==> config.mk <==
export PLATFORM = ihp-sg13g2
export DESIGN_NAME = rca_16bit
export DESIGN_NICKNAME = d
export VERILOG_FILES = /design/src/rtl/rca_16bit.sv
export SDC_FILE = /design/constraint.sdc
export NUM_CORES = 1
export LEC_CHECK = 0
export BUFFER_PORTS_ARGS = -buffer_cell sg13g2_buf_2
export CAP_MARGIN = 20
export CORE_AREA = 20 20 93 96
export DETAILED_ROUTE_END_ITERATION = 10
export DIE_AREA = 0 0 113 116
export PLACE_DENSITY = 0.86
export SYNTH_ARGS = -nofsm -noshare
export SYNTH_HDL_FRONTEND = slang
export SYNTH_SLANG_ARGS = --single-unit
==> constraint.sdc <==
create_clock -name clk -period 1.47 [get_ports clk]
set_input_delay 0.147 -clock clk [delete_from_list [all_inputs] [get_ports clk]]
set_output_delay 0.147 -clock clk [all_outputs]
set_load 0.01 [all_outputs]
==> src/rtl/rca_16bit.sv <==
// Ripple-carry adder built from a chain of one-bit full adders.
// The sum and carry-out are registered, giving one cycle of latency.
module rca_16bit #(
    parameter int WIDTH = 16
) (
    input  logic             clk,
    input  logic             rst_n,
    input  logic [WIDTH-1:0] a,
    input  logic [WIDTH-1:0] b,
    input  logic             c0,
    output logic [WIDTH-1:0] s,
    output logic             c
);

    logic [WIDTH-1:0] sum_s;
    logic             carry_out_s;

    // One-bit full adder; returns {carry_out, sum}.
    function automatic logic [1:0] full_add(input logic x, input logic y, input logic k);
        logic sum_bit;
        logic carry_bit;
        sum_bit   = x ^ y ^ k;
        carry_bit = (x & y) | (x & k) | (y & k);
        return {carry_bit, sum_bit};
    endfunction

    // Ripple chain: each stage's carry-out feeds the next stage's carry-in.
    always_comb begin
        logic       k;
        logic [1:0] fa;
        sum_s       = {WIDTH{1'b0}};
        k           = c0;
        fa          = 2'b00;
        for (int i = 0; i < WIDTH; i++) begin
            fa       = full_add(a[i], b[i], k);
            sum_s[i] = fa[0];
            k        = fa[1];
        end
        carry_out_s = k;
    end

    // Output register; samples every cycle, cleared asynchronously.
    always_ff @(posedge clk or negedge rst_n) begin
        if (!rst_n) begin
            s <= {WIDTH{1'b0}};
            c <= 1'b0;
        end else begin
            s <= sum_s;
            c <= carry_out_s;
        end
    end

endmodule

==> ihp-sg13g2_excerpts/config.mk <==
# Some lines of ihp-sg13g2/config.mk
# A value set with ?= is a default, which the design's own settings replace.
export DONT_USE_CELLS += \
sg13g2_lgcp_1 \
sg13g2_sighold \
sg13g2_slgcp_1 \
sg13g2_dfrbp_2
export IO_PLACER_V ?= Metal2
export IO_PLACER_H ?= Metal3
export CORE_MARGIN ?= 17.5
export PLACE_DENSITY ?= 0.65
export MIN_ROUTING_LAYER    ?= Metal2
export MAX_ROUTING_LAYER    ?= Metal5
==> ihp-sg13g2_excerpts/tech.lef <==
# Some lines of ihp-sg13g2/lef/sg13g2_tech.lef
LAYER Metal2
  TYPE ROUTING ;
  DIRECTION VERTICAL ;
  PITCH 0.48 ;
  WIDTH 0.20 ;
END Metal2
LAYER Metal3
  TYPE ROUTING ;
  DIRECTION HORIZONTAL ;
  PITCH 0.42 ;
  WIDTH 0.20 ;
END Metal3
LAYER Metal4
  TYPE ROUTING ;
  DIRECTION VERTICAL ;
  PITCH 0.48 ;
  WIDTH 0.20 ;
END Metal4
LAYER Metal5
  TYPE ROUTING ;
  DIRECTION HORIZONTAL ;
  PITCH 0.42 ;
  WIDTH 0.20 ;
END Metal5
# Some lines of ihp-sg13g2/lef/sg13g2_stdcell.lef
SITE CoreSite
  CLASS CORE ;
  SIZE 0.48 BY 3.78 ;
END CoreSite
==> ihp-sg13g2_excerpts/setRC.tcl <==
# Some lines of ihp-sg13g2/setRC.tcl
# kohm/um and pF/um, for estimates until the routed wires are extracted.
set_layer_rc -layer Metal2 -resistance 2.53519E-03 -capacitance 1.69121E-04
set_layer_rc -layer Metal3 -resistance 1.54329E-03 -capacitance 1.82832E-04
set_layer_rc -layer Metal4 -resistance 6.31424E-04 -capacitance 1.66454E-04
set_layer_rc -layer Metal5 -resistance 6.84051E-04 -capacitance 8.57431E-05
set_wire_rc -signal -resistance 2.07259E-03 -capacitance 1.73072E-04
set_wire_rc -clock -resistance 2.48603E-03 -capacitance 1.44812E-04
==> ihp-sg13g2_excerpts/cells.lib <==
/* Excerpt of the cell library that the flow read, with its values unchanged. Cells: for some kinds
   of gate, the type with the most total area after synthesis of run 1. Some cells of the worst
   setup path after layout of run 1 are included. Delay tables are given for some arcs of that path,
   cut to the rows and columns near its slews and loads. Other cells, attributes and tables are
   omitted. */
/* ihp-sg13g2/lib/sg13g2_stdcell_typ_1p20V_25C.lib */
library (sg13g2_stdcell_typ_1p20V_25C) {
  delay_model : table_lookup;
  capacitive_load_unit (1,pf);
  leakage_power_unit : "1pW";
  time_unit : "1ns";
  voltage_unit : "1V";
  nom_temperature : 25;
  nom_voltage : 1.2;
  operating_conditions (sg13g2_stdcell_typ_1p20V_25C) {
    process : 1;
    temperature : 25;
    voltage : 1.2;
  }
  lu_table_template (TIMING_DELAY_7x7ds1) {
    variable_1 : input_net_transition;
    variable_2 : total_output_net_capacitance;
  }
  cell (sg13g2_a21oi_1) {
    area : 9.072;
    cell_leakage_power : 114.477;
    pin (Y) {
      direction : "output";
      function : "!((A1*A2)+B1)";
    }
    pin (A1) {
      direction : "input";
      capacitance : 0.00301392;
    }
    pin (A2) {
      direction : "input";
      capacitance : 0.00304949;
    }
    pin (B1) {
      direction : "input";
      capacitance : 0.00287829;
    }
  }
  cell (sg13g2_a21oi_2) {
    area : 14.5152;
    pin (Y) {
      direction : "output";
      function : "!((A1*A2)+B1)";
      timing () {
        related_pin : "A2";
        timing_sense : negative_unate;
        timing_type : combinational;
        cell_fall (TIMING_DELAY_7x7ds1) {
          index_1 ("0.0966, 0.174, 0.3294");
          index_2 ("0.001, 0.0468");
          values ( \
            "0.0687005, 0.175312", \
            "0.0866366, 0.20758", \
            "0.11129, 0.26087" \
          );
        }
      }
    }
    pin (A1) {
      direction : "input";
      capacitance : 0.00581304;
    }
    pin (A2) {
      direction : "input";
      capacitance : 0.00608028;
    }
    pin (B1) {
      direction : "input";
      capacitance : 0.00564011;
    }
  }
  cell (sg13g2_dfrbpq_1) {
    area : 48.9888;
    cell_leakage_power : 510.516;
    pin (Q) {
      direction : "output";
      function : "IQ";
    }
    pin (CLK) {
      direction : "input";
      capacitance : 0.00276968;
    }
    pin (D) {
      direction : "input";
      capacitance : 0.00141962;
    }
    pin (RESET_B) {
      direction : "input";
      capacitance : 0.00508666;
    }
    ff (IQ,IQN) {
      clear : "RESET_B'";
      clocked_on : "CLK";
      next_state : "D";
    }
  }
  cell (sg13g2_nand3_1) {
    area : 9.072;
    pin (Y) {
      direction : "output";
      function : "!(A*B*C)";
      timing () {
        related_pin : "C";
        timing_sense : negative_unate;
        timing_type : combinational;
        cell_fall (TIMING_DELAY_7x7ds1) {
          index_1 ("0.0186, 0.0966");
          index_2 ("0.001, 0.0234, 0.039");
          values ( \
            "0.0571511, 0.192513, 0.285443", \
            "0.0828929, 0.223763, 0.317191" \
          );
        }
      }
    }
    pin (A) {
      direction : "input";
      capacitance : 0.00287977;
    }
    pin (B) {
      direction : "input";
      capacitance : 0.00300949;
    }
    pin (C) {
      direction : "input";
      capacitance : 0.00297917;
    }
  }
  cell (sg13g2_nor4_2) {
    area : 21.7728;
    pin (Y) {
      direction : "output";
      function : "!(A+B+C+D)";
      timing () {
        related_pin : "B";
        timing_sense : negative_unate;
        timing_type : combinational;
        cell_rise (TIMING_DELAY_7x7ds1) {
          index_1 ("0.0186, 0.0966");
          index_2 ("0.001, 0.0468");
          values ( \
            "0.106402, 0.381209", \
            "0.131772, 0.407908" \
          );
        }
      }
    }
    pin (A) {
      direction : "input";
      capacitance : 0.00575888;
    }
    pin (B) {
      direction : "input";
      capacitance : 0.00571716;
    }
    pin (C) {
      direction : "input";
      capacitance : 0.00567206;
    }
    pin (D) {
      direction : "input";
      capacitance : 0.00553397;
    }
  }
  cell (sg13g2_o21ai_1) {
    area : 9.072;
    cell_leakage_power : 126.64;
    pin (Y) {
      direction : "output";
      function : "!((A1+A2)*B1)";
      timing () {
        related_pin : "A1";
        timing_sense : negative_unate;
        timing_type : combinational;
        cell_rise (TIMING_DELAY_7x7ds1) {
          index_1 ("0.0186, 0.0966");
          index_2 ("0.001, 0.0234");
          values ( \
            "0.0668415, 0.223627", \
            "0.0953483, 0.256032" \
          );
        }
      }
    }
    pin (A1) {
      direction : "input";
      capacitance : 0.00337155;
    }
    pin (A2) {
      direction : "input";
      capacitance : 0.0033406;
    }
    pin (B1) {
      direction : "input";
      capacitance : 0.00320963;
    }
  }
  cell (sg13g2_or4_2) {
    area : 16.3296;
    pin (X) {
      direction : "output";
      function : "(A+B+C+D)";
      timing () {
        related_pin : "C";
        timing_sense : positive_unate;
        timing_type : combinational;
        cell_rise (TIMING_DELAY_7x7ds1) {
          index_1 ("0.0186, 0.0966");
          index_2 ("0.001, 0.0468");
          values ( \
            "0.0727112, 0.145715", \
            "0.115733, 0.189655" \
          );
        }
      }
    }
    pin (A) {
      direction : "input";
      capacitance : 0.00256792;
    }
    pin (B) {
      direction : "input";
      capacitance : 0.00249513;
    }
    pin (C) {
      direction : "input";
      capacitance : 0.0024635;
    }
    pin (D) {
      direction : "input";
      capacitance : 0.00237806;
    }
  }
  cell (sg13g2_xnor2_1) {
    area : 14.5152;
    cell_leakage_power : 194.767;
    pin (Y) {
      direction : "output";
      function : "!(A^B)";
    }
    pin (A) {
      direction : "input";
      capacitance : 0.00562179;
    }
    pin (B) {
      direction : "input";
      capacitance : 0.00508831;
    }
  }
}
### Use of the excerpt's cells after synthesis of run 1

Cells by type
* dfrbpq_1: number 17, total area 832.8 um^2
* xnor2_1: number 24, total area 348.4 um^2
* o21ai_1: number 15, total area 136.1 um^2
* a21oi_1: number 13, total area 117.9 um^2
* nand3_1: number 13, total area 117.9 um^2
* or4_2: number 2, total area 32.7 um^2
* nor4_2: number 1, total area 21.8 um^2
* a21oi_2: number 1, total area 14.5 um^2
* types not in the excerpt (19): number 73, total area 723.9 um^2
* all cells: number 159, total area 2345.9 um^2

### Slew, load and delay along the final worst setup path of run 1

Extracted parasitics: loads include the wires, and delays are computed at the effective capacitance, not at the whole load.

* path kind: input port to flip-flop
* arrival at the input port: 0.1470 ns

Arcs
* buf_16: timing arc A->X, edge in and out fall->fall, input wire delay 0.0002 ns, slew at the input 0.0004 ns, fanout 4, load 0.0124 pF, arc delay 0.0565 ns
* or2_1: timing arc A->X, edge in and out fall->fall, input wire delay 0.0001 ns, slew at the input 0.0177 ns, fanout 2, load 0.0073 pF, arc delay 0.1106 ns
* o21ai_1: timing arc A1->Y, edge in and out fall->rise, input wire delay 0.0000 ns, slew at the input 0.0389 ns, fanout 3, load 0.0189 pF, arc delay 0.2000 ns
* a21oi_2: timing arc A2->Y, edge in and out rise->fall, input wire delay 0.0002 ns, slew at the input 0.2132 ns, fanout 3, load 0.0128 pF, arc delay 0.1258 ns
* nand3_1: timing arc C->Y, edge in and out fall->rise, input wire delay 0.0001 ns, slew at the input 0.0756 ns, fanout 1, load 0.0048 pF, arc delay 0.0662 ns
* nand3_1: timing arc C->Y, edge in and out rise->fall, input wire delay 0.0000 ns, slew at the input 0.0552 ns, fanout 2, load 0.0180 pF, arc delay 0.1735 ns
* nor4_2: timing arc D->Y, edge in and out fall->rise, input wire delay 0.0002 ns, slew at the input 0.1678 ns, fanout 3, load 0.0174 pF, arc delay 0.2061 ns
* nor4_1: timing arc B->Y, edge in and out rise->fall, input wire delay 0.0004 ns, slew at the input 0.2104 ns, fanout 1, load 0.0072 pF, arc delay 0.1143 ns
* nor4_2: timing arc B->Y, edge in and out fall->rise, input wire delay 0.0001 ns, slew at the input 0.0741 ns, fanout 4, load 0.0150 pF, arc delay 0.2088 ns
* buf_1: timing arc A->X, edge in and out rise->rise, input wire delay 0.0002 ns, slew at the input 0.1825 ns, fanout 2, load 0.0090 pF, arc delay 0.1292 ns
* or4_2: timing arc C->X, edge in and out rise->rise, input wire delay 0.0000 ns, slew at the input 0.0496 ns, fanout 1, load 0.0060 pF, arc delay 0.0978 ns
* nand3_1: timing arc B->Y, edge in and out rise->fall, input wire delay 0.0001 ns, slew at the input 0.0319 ns, fanout 1, load 0.0023 pF, arc delay 0.0656 ns

* arrival time: 1.7031 ns
* data required time: 1.5335 ns
* path slack: -0.1696 ns

==> summary.txt, run 1 <==
STA
  – Min Tclk post-route: roughly 1600 ps
  – Max-slew headroom: 0.9143
  – Worst-Margin Slew: 214.8 ps
  – RSZ-0062 raised after global routing: yes
  – Max-fanout violation count: 0
  – Setup WS post-layout: -169.6 ps
  – Fmax: between 600 and 700 MHz
  – Final hold violations: 0
  – Final Max Slew Viols: 0
  – Final period utilization: 1.115
  – Finish-stage setup viols: 5

Placement
  – HPWL reported at the end of detailed placement: 4384 µm
  – Gp weighted congestion: between 0.5 and 0.6
  – PortBufs: 51
  – DP Worst Slack: -329.2 ps
  – Placed Area: ~0.0031 mm²

GRT
  – GRT overflow: 0
  – Overall Global Routing Usage: 0.05704
  – Initial antenna violation count: 0
  – First-pass GRT wire length: about 8400 µm
  – Number of global-route vias before repair: between 1k and 1.5k
  – Largest net degree at the start of global routing: 9

Clocking
  – CTS tree: done
  – Hold_buf cts: 0
  – CTS root buf: buf_4
  – Clock sinks: 17
  – Bufs on Longest Clock Path: 2
  – Clk pin slew, worst setup/hold paths: about 40 ps
  – H-Tree Level Count: 2
  – Num CTS Buffers: 5

Drt
  – DR DRC count: 0
  – Routed wire length per instance: between 20 and 25 µm
  – Detailed router's first-iteration violation count: around 160
  – DR vias: 1485
  – Antenna-violating nets left: 0
  – Pre-antenna DRT Iters: 4
  – Post-Route WL: 5497 µm
  – Via density: roughly 5.6

Synth
  – Avg Cell Area, Syn: 14.75 µm²
  – Sequential share of the synthesized area: 0.3550
  – Netlist cell types: 27
  – Cell count after synthesis: 159
  – Synth Net Count: 194
  – #FFs+latches synth: 17
  – Synth Warn #: 1
  – Area of the mapped netlist: 0.002346 mm²

Die
  – Tapcells: 0
  – Width of the die: roughly 110 µm
  – Site Rows: 19
  – Starting Density: 0.4507
  – Die span in y: about 120 µm
  – Die area: approximately 0.013 mm²
  – Io pins: 52
  – Core area: about 0.0052 mm²

Finish
  – Design Area, Final: roughly 0.0034 mm²
  – Antenna diode count: 0
  – Fill cell count: between 200 and 300
  – Nets: ~300
  – Area added between synthesis and finish: 42.85%
  – Layout cell share with drive strength beyond 1: 0.2814

Worst setup path
  – Crit path required time: between 1500 and 2000 ps
  – Critical Path End Type: flip-flop
  – Setup crit start kind: input pin
  – Arr. time, crit path: 1700 ps
  – CP startpoint: b[4]
  – Setup CP Type: in2reg
  – Critical path peak fanout: 4

Worst hold path
  – Worst min path class: in2async

Status
  – Failing checks: setup timing
  – Outcome: finished, violations left

Power
  – Leakage: 136.1 nW
  – Max VDD drop: 2.398 mV
  – Pwr dens: just over 400 mW/mm²

Run
  – Max Cap Viol: 0
-- stage by stage --
step,std cells,hold WS (ps),utilization,power [mW],TNS [ps]
CTS,259,182.3,0.6215,1.373,-181.2
finish,263,189.8,0.6438,1.379,-495.5
global route,263,184.2,0.6438,1.449,-847.1
global placement,248,372.7,0.5988,1.116,-874.6
detailed placement,248,374.7,0.5988,1.128,-1411
floorplan,159,230.5,-,0.9327,-88.78
-- synthesized netlist by cell type --
master | n | area (µm²)
nand3_1 | 13 | 117.9
dfrbpq_1 | 17 | 832.8
or3_1 | 1 | 12.70
or2_1 | 4 | 36.29
a221oi_1 | 3 | 43.55
xor2_1 | 7 | 101.6
or4_2 | 2 | 32.66
nor4_2 | 1 | 21.77
and2_1 | 11 | 99.79
a22oi_1 | 2 | 21.70
nand2b_1 | 1 | 9.072
nand4_1 | 4 | 43.55
a21o_1 | 5 | 63.50
a21oi_2 | 1 | 14.52
nor3_1 | 5 | 45.36
or2_2 | 1 | 10.89
a21oi_1 | 13 | 117.9
nor2_1 | 10 | 72.58
inv_1 | 7 | 38.10
xnor2_1 | 24 | 348.4
or3_2 | 1 | 14.52
o21ai_1 | 15 | 136.1
nor4_1 | 4 | 43.55
or4_1 | 1 | 14.52
and3_1 | 1 | 12.70
nand2_1 | 3 | 21.77
nor2b_1 | 2 | 18.14
-- sequential cells by signal (all words and copies together), names as in the netlist --
| signal | cells |
|---|---|
| c | 1 |
| s | 16 |
-- where the power goes --
group	switching, mW	total [mW]	internal [mW]
sequential	0.0131	0.750	0.737
combinational	0.197	0.393	0.196
clock	0.105	0.236	0.131
-- layer usage --
layer,wire [µm],up-vias,track usage
Metal5,0,-,0
Metal4,220,0,0.0007130
Metal3,2187,48,0.08277
Metal2,3089,646,0.1522
Metal1,-,791,-
-- critical path, stage by stage --
cell,delay (ps)
buf_16,60
or2_1,110
o21ai_1,200
a21oi_2,130
nand3_1,70
nand3_1,170
nor4_2,210
nor4_1,110
nor4_2,210
buf_1,130
or4_2,100
nand3_1,70
-- final timing paths --
check	end	slack [ps]
min	s[1]	190
max in group asynchronous	s[9]	990
max	c	-170
min in group clk	c	190
-- cells in the final DEF (no fill, tap or decap) --
cell,n
a21oi_1,10
or2_2,1
and3_1,1
or4_1,1
or4_2,2
nand4_1,4
a21oi_2,4
or3_1,1
buf_8,1
and2_2,1
buf_2,49
buf_16,1
nor3_1,3
or3_2,1
nor3_2,2
or2_1,4
buf_4,7
xor2_1,7
nor2_1,9
inv_1,10
a21o_1,5
nand3_1,13
a221oi_1,3
dfrbpq_1,17
nand2_1,3
nand2b_1,1
nor2b_1,1
a22oi_1,2
nor2b_2,1
and2_1,10
nor4_1,2
o21ai_1,15
nor2_2,1
buf_1,43
nor4_2,3
xnor2_1,24
-- cells by family (layout without fill, tap and decap cells) --
| logic type | Yosys count | after routing | share of synthesized area |
|---|---|---|---|
| and+or+nand+nor | 65 | 65 | 0.2676 |
| xor gates and xnor gates | 31 | 31 | 0.1918 |
| buffers and inverters | 7 | 111 | 0.01624 |
| AOI/OAI and AO/OA | 39 | 39 | 0.1693 |
| DFF | 17 | 17 | 0.3550 |
-- final cells by class --
class	instances	area (µm²)	share of cell area
multi-input cells	135	1537	0.4586
repair buffers	96	854.6	0.2550
flip-flops and latches	17	832.8	0.2485
clock buffers	5	72.58	0.02166
inverters	7	38.10	0.01137
clock inverters	3	16.33	0.004873
-- what timing repair did --
| action | 4_1_cts | 5_1_grt |
|---|---|---|
| resized for setup | 0 | 10 |
| gates cloned | 0 | 0 |
| setup endpoints to repair | 5 | 6 |
| pin swaps | 5 | 4 |
| setup buffers | 3 | 5 |
No activity file was read; power rests on OpenSTA's default activity.
==> run 2, diff against run 1 <==
BUFFER_PORTS_ARGS = default   (was -buffer_cell sg13g2_buf_2)
CORE_AREA = 20 20 94 97   (was 20 20 93 96)
DIE_AREA = 0 0 114 117   (was 0 0 113 116)
DONT_BUFFER_PORTS = 1   (was default)
PLACE_DENSITY = 0.72   (was 0.86)
==> summary.txt, run 2 (synthesis gave the netlist of run 1 again) <==
Die
  – Tapcells: 0 (unchanged)
  – Core area: 0.005274 mm² (+1.3%)
  – Io pins: 52 (unchanged)
  – Starting Density: 0.4448 (-0.005891)
  – Site Rows: 19 (unchanged)
  – Die span in y: 117 µm (+0.86%)
  – Width of the die: 114 µm (+0.88%)
  – Die area: 0.01334 mm² (+1.8%)

Clocking
  – Bufs on Longest Clock Path: 2 (unchanged)
  – CTS root buf: buf_4
  – CTS tree: done
  – Hold_buf cts: 0 (unchanged)
  – Num CTS Buffers: 5 (unchanged)
  – H-Tree Level Count: 2 (unchanged)
  – Clock sinks: 17 (unchanged)
  – Clk pin slew, worst setup/hold paths: 40 ps (about the same)

Drt
  – Metal3 WL: 1776 µm (-19%)
  – Post-Route WL: 4753 µm (-14%)
  – Antenna-violating nets left: 0 (unchanged)
  – Routed wire length per instance: 25.69 µm (+23%)
  – DR DRC count: 0 (unchanged)
  – WL Metal2: 2924 µm (-5.3%)
  – Metal4 Wirelength: 51 µm (-77%)
  – Detailed router's first-iteration violation count: 59 (-63%)
  – DR vias: 1192 (-20%)
  – Pre-antenna DRT Iters: 4 (unchanged)
  – Via density: 6.443 (+14%)

Finish
  – Nets: 219 (-26%)
  – Fin cells: 185 (-30%)
  – Commonest non-fill, non-tap cell in the layout: xnor2_1
  – Leading registers by flop count: s (16), c (1)
  – Antenna diode count: 0 (unchanged)
  – Area added between synthesis and finish: 11.83%
  – Fin util: 0.4974 (-0.1464)
  – Max reg flops: 16 (unchanged)
  – Commonest non-fill, non-tap cells in the layout: xnor2_1 (24), dfrbpq_1 (17), buf_1 (17)
  – Largest Register: s
  – Layout cell share with drive strength beyond 1: 0.1027 (-0.1787)

GRT
  – Overall Global Routing Usage: 0.04866 (-0.008379)
  – Initial antenna violation count: 0 (unchanged)
  – Largest net degree at the start of global routing: 18 (+9)
  – Number of global-route vias before repair: 1072 (-25%)
  – GRT overflow: 0 (unchanged)
  – First-pass GRT wire length: 7092 µm (-16%)

STA
  – Min Tclk post-route: 1507 ps (-132.8 ps)
  – Finish-stage setup viols: 3 (-2)
  – Worst-Margin Slew: 250.3 ps (+35.52 ps)
  – Final period utilization: 1.025 (-0.09033)
  – Setup TNS: -74.36 ps (+421.2 ps)
  – Final hold slack: 49.15 ps (-140.7 ps)
  – Final hold violations: 0 (unchanged)
  – Final Max Slew Viols: 0 (unchanged)
  – Max-fanout violation count: 0 (unchanged)
  – Fmax: 663.6 MHz (+8.8%)
  – Setup WS post-layout: -36.83 ps (+132.8 ps)
  – RSZ-0062 raised after global routing: yes
  – Max-slew headroom: 0.9002 (-0.01416)

Power
  – Leakage: 177.8 nW (+31%)
  – Max VDD drop: 2.026 mV (-16%)
  – Pwr dens: 467.2 mW/mm² (+13%)

Worst setup path
  – Worst-path cell chain: or2_1, o21ai_1, buf_1, a21oi_2, nand3_1, nand3_1, nor4_2, nor4_2, nor4_2, buf_1, nand3_1, nand4_1
  – Critical-path top delay cell: nor4_2
  – Arr. time, crit path: 1570 ps (-130 ps)
  – Setup CP Type: in2reg
  – Crit path required time: 1530 ps (about the same)
  – Setup crit start kind: input pin
  – Largest delay share family, worst path: simple AND/OR/NAND/NOR gates
  – Critical Path End Type: flip-flop
  – Largest stage delay, worst path: 230 ps (+20 ps)
  – Critical path peak fanout: 5 (+1)
  – Buffer and inverter count on the worst path: 2 (unchanged)

Placement
  – DP Worst Slack: -180.4 ps (+148.7 ps)
  – Placed cells: 172 (-31%)
  – HPWL reported at the end of detailed placement: 3985 µm (-9.1%)
  – PortBufs: 0 (-100%)
  – Gp weighted congestion: 0.5109 (+0.31%)

Status
  – Outcome: finished, violations left
  – Failing checks: setup timing

Worst hold path
  – Worst min path class: in2reg

Run
  – Max Cap Viol: 0 (unchanged)
[run 2: where the power goes]
group          internal [mW]  switching (mW)
sequential             0.738          0.0482
clock                  0.131           0.102
combinational          0.107          0.0993
[run 2: per-layer routing]
metal | global-route usage | part of all wire
Metal2 | 0.1359 | 0.62
Metal3 | 0.06604 | 0.37
Metal4 | 0 | 0.011
Metal5 | 0 | 0
[run 2: path summary, 6_finish.rpt]
| path | endpoint | from | depth (start not counted) |
|---|---|---|---|
| setup / recovery | s[15] | b[4] | 12 |
| hold / removal | s[0] | a[0] | 1 |
| max in group asynchronous | s[12] | rst_n | 0 |
| min in group asynchronous | s[8] | rst_n | 0 |
[run 2: metrics by stage]
stage / total power, mW / cell area (µm²)
finish: 1.226 / 2624
detailed placement: 0.9925 / 2471
floorplan: 0.9327 / 2377
CTS: 1.230 / 2560
global route: 1.279 / 2624
global placement: 0.9831 / 2471
[run 2: cell type report]
class,instances,area [µm²]
Multi-Input combinational cell,135,1526
Sequential cell,17,832.8
Fill cell,308,2651
Timing Repair Buffer,18,137.9
Clock inverter,3,16.33
Clock buffer,5,72.58
Inverter,7,38.10
[run 2: timing repair]
item	4_1_cts	5_1_grt
gates resized for setup	0	3
setup endpoints to repair	0	5
setup buffers	0	5
==> run 3, diff against run 2 <==
RECOVER_POWER = 50   (was default)
==> summary.txt, run 3 (synthesis gave the netlist of run 1 again) <==
Power
  – Leakage: 178.1 nW (+0.16%)
  – Total Power: 1.225 mW (about the same)
  – Max VDD drop: 2.026 mV (unchanged)
  – Pwr dens: 468.1 mW/mm² (+0.19%)

Finish
  – Max reg flops: 16 (unchanged)
  – Design Area, Final: 0.002618 mm² (-0.21%)
  – Leading registers by flop count: s (16), c (1)
  – Fill cell count: 309 (+0.32%)
  – Commonest non-fill, non-tap cell in the layout: xnor2_1
  – Commonest non-fill, non-tap cells in the layout: xnor2_1 (24), dfrbpq_1 (17), buf_1 (17)
  – Nets: 219 (unchanged)
  – Antenna diode count: 0 (unchanged)
  – Layout cell share with drive strength beyond 1: 0.09730 (-0.005405)
  – Area added between synthesis and finish: 11.60%
  – Fin cells: 185 (unchanged)
  – Largest Register: s

STA
  – Max-slew headroom: 0.9002 (unchanged)
  – Min Tclk post-route: 1507 ps (+0.01030 ps)
  – Finish-stage setup viols: 3 (unchanged)
  – Worst-Margin Slew: 250.3 ps (unchanged)
  – Setup WS post-layout: -36.84 ps (-0.01030 ps)
  – Final period utilization: 1.025 (about the same)
  – Setup TNS: -74.39 ps (-0.03100 ps)
  – Fmax: 663.6 MHz (about the same)
  – Final Max Slew Viols: 0 (unchanged)
  – Final hold violations: 0 (unchanged)
  – RSZ-0062 raised after global routing: yes
  – Max-fanout violation count: 0 (unchanged)

Clocking
  – Clock sinks: 17 (unchanged)
  – Num CTS Buffers: 5 (unchanged)
  – Bufs on Longest Clock Path: 2 (unchanged)
  – CTS tree: done
  – CTS root buf: buf_4
  – Clk pin slew, worst setup/hold paths: 40 ps (about the same)
  – H-Tree Level Count: 2 (unchanged)

Worst setup path
  – Critical Path End Type: flip-flop
  – Critical path peak fanout: 5 (unchanged)
  – Setup crit start kind: input pin
  – Crit path required time: 1530 ps (about the same)
  – Setup CP Type: in2reg
  – Worst-path cell chain: or2_1, o21ai_1, buf_1, a21oi_2, nand3_1, nand3_1, nor4_2, nor4_2, nor4_2, buf_1, nand3_1, nand4_1
  – Critical-path top delay cell: nor4_2
  – Arr. time, crit path: 1570 ps (about the same)
  – Largest stage delay, worst path: 230 ps (about the same)

GRT
  – Largest net degree at the start of global routing: 18 (unchanged)
  – First-pass GRT wire length: 7092 µm (unchanged)
  – Number of global-route vias before repair: 1072 (unchanged)
  – Overall Global Routing Usage: 0.04866 (unchanged)
  – GRT overflow: 0 (unchanged)
  – Initial antenna violation count: 0 (unchanged)

Placement
  – Gp weighted congestion: 0.5109 (unchanged)
  – Placed cells: 172 (unchanged)
  – PortBufs: 0 (unchanged)
  – Placed Area: 0.002471 mm² (unchanged)
  – DP Worst Slack: -180.4 ps (unchanged)
  – HPWL reported at the end of detailed placement: 3985 µm (unchanged)

Drt
  – Detailed router's first-iteration violation count: 58 (-1.7%)
  – Routed wire length per instance: 25.67 µm (about the same)
  – Via density: 6.459 (+0.25%)
  – Pre-antenna DRT Iters: 4 (unchanged)
  – DR DRC count: 0 (unchanged)
  – Antenna-violating nets left: 0 (unchanged)
  – DR vias: 1195 (+0.25%)
  – Post-Route WL: 4749 µm (about the same)

Die
  – Site Rows: 19 (unchanged)
  – Starting Density: 0.4448 (unchanged)
  – Width of the die: 114 µm (unchanged)
  – Core area: 0.005274 mm² (unchanged)
  – Die area: 0.01334 mm² (unchanged)
  – Tapcells: 0 (unchanged)
  – Io pins: 52 (unchanged)
  – Die span in y: 117 µm (unchanged)

Status
  – Failing checks: setup timing
  – Outcome: finished, violations left

Worst hold path
  – Worst min path class: in2reg

Run
  – Max Cap Viol: 0 (unchanged)
[run 3: cell count changes in the layout (fill, tap and decap cells not counted)]
| cell | change |
|---|---|
| a21oi_1 | +1 |
| a21oi_2 | -1 |
[run 3: layout make-up]
type / count / area [µm²] / share of cell area
timing repair buffer: 18 / 137.9 / 0.05267
sequential: 17 / 832.8 / 0.3181
inverter: 7 / 38.10 / 0.01455
clock inverter: 3 / 16.33 / 0.006237
clock buffer: 5 / 72.58 / 0.02772
multi-input combinational: 135 / 1520 / 0.5807
[run 3: final timing paths]
path / startpoint / end / cells after the start
max: b[4] / s[15] / 12
min: a[0] / s[0] / 1
max in group asynchronous: rst_n / s[12] / 0
min in group asynchronous: rst_n / s[8] / 0
[run 3: routing by layer]
layer   vias to the layer above  global-route usage  routed length (µm)
Metal5                        -                   0                   0
Metal4                        0                   0                  51
Metal3                       16             0.06604                1777
Metal2                      544              0.1359                2919
Metal1                      635                   -                   -
[run 3: critical path: cells and delay by family]
kind	cells	cell delay (ps)
AOI/OAI and AO/OA	2	220
buffers and inverters	2	230
and+or+nand+nor	8	940
[run 3: timing repair]
action | 4_1_cts | 5_1_grt
resized for setup | 0 | 3
setup endpoints to repair | 0 | 5
hold buffers | 0 | 0
setup buffers | 0 | 5
[run 3: stage by stage]
stage	utilization	hold slack (ps)
after global routing	0.4964	38.60
after global placement	0.4685	237.5
after floorplan	-	230.5
after detailed placement	0.4685	238.5
final	0.4964	49.05
after CTS	0.4854	45.32
[run 3: power breakdown]
group	switching (mW)	total, mW	internal, mW
logic	0.0993	0.207	0.107
clock network	0.102	0.233	0.131
registers	0.0482	0.786	0.738
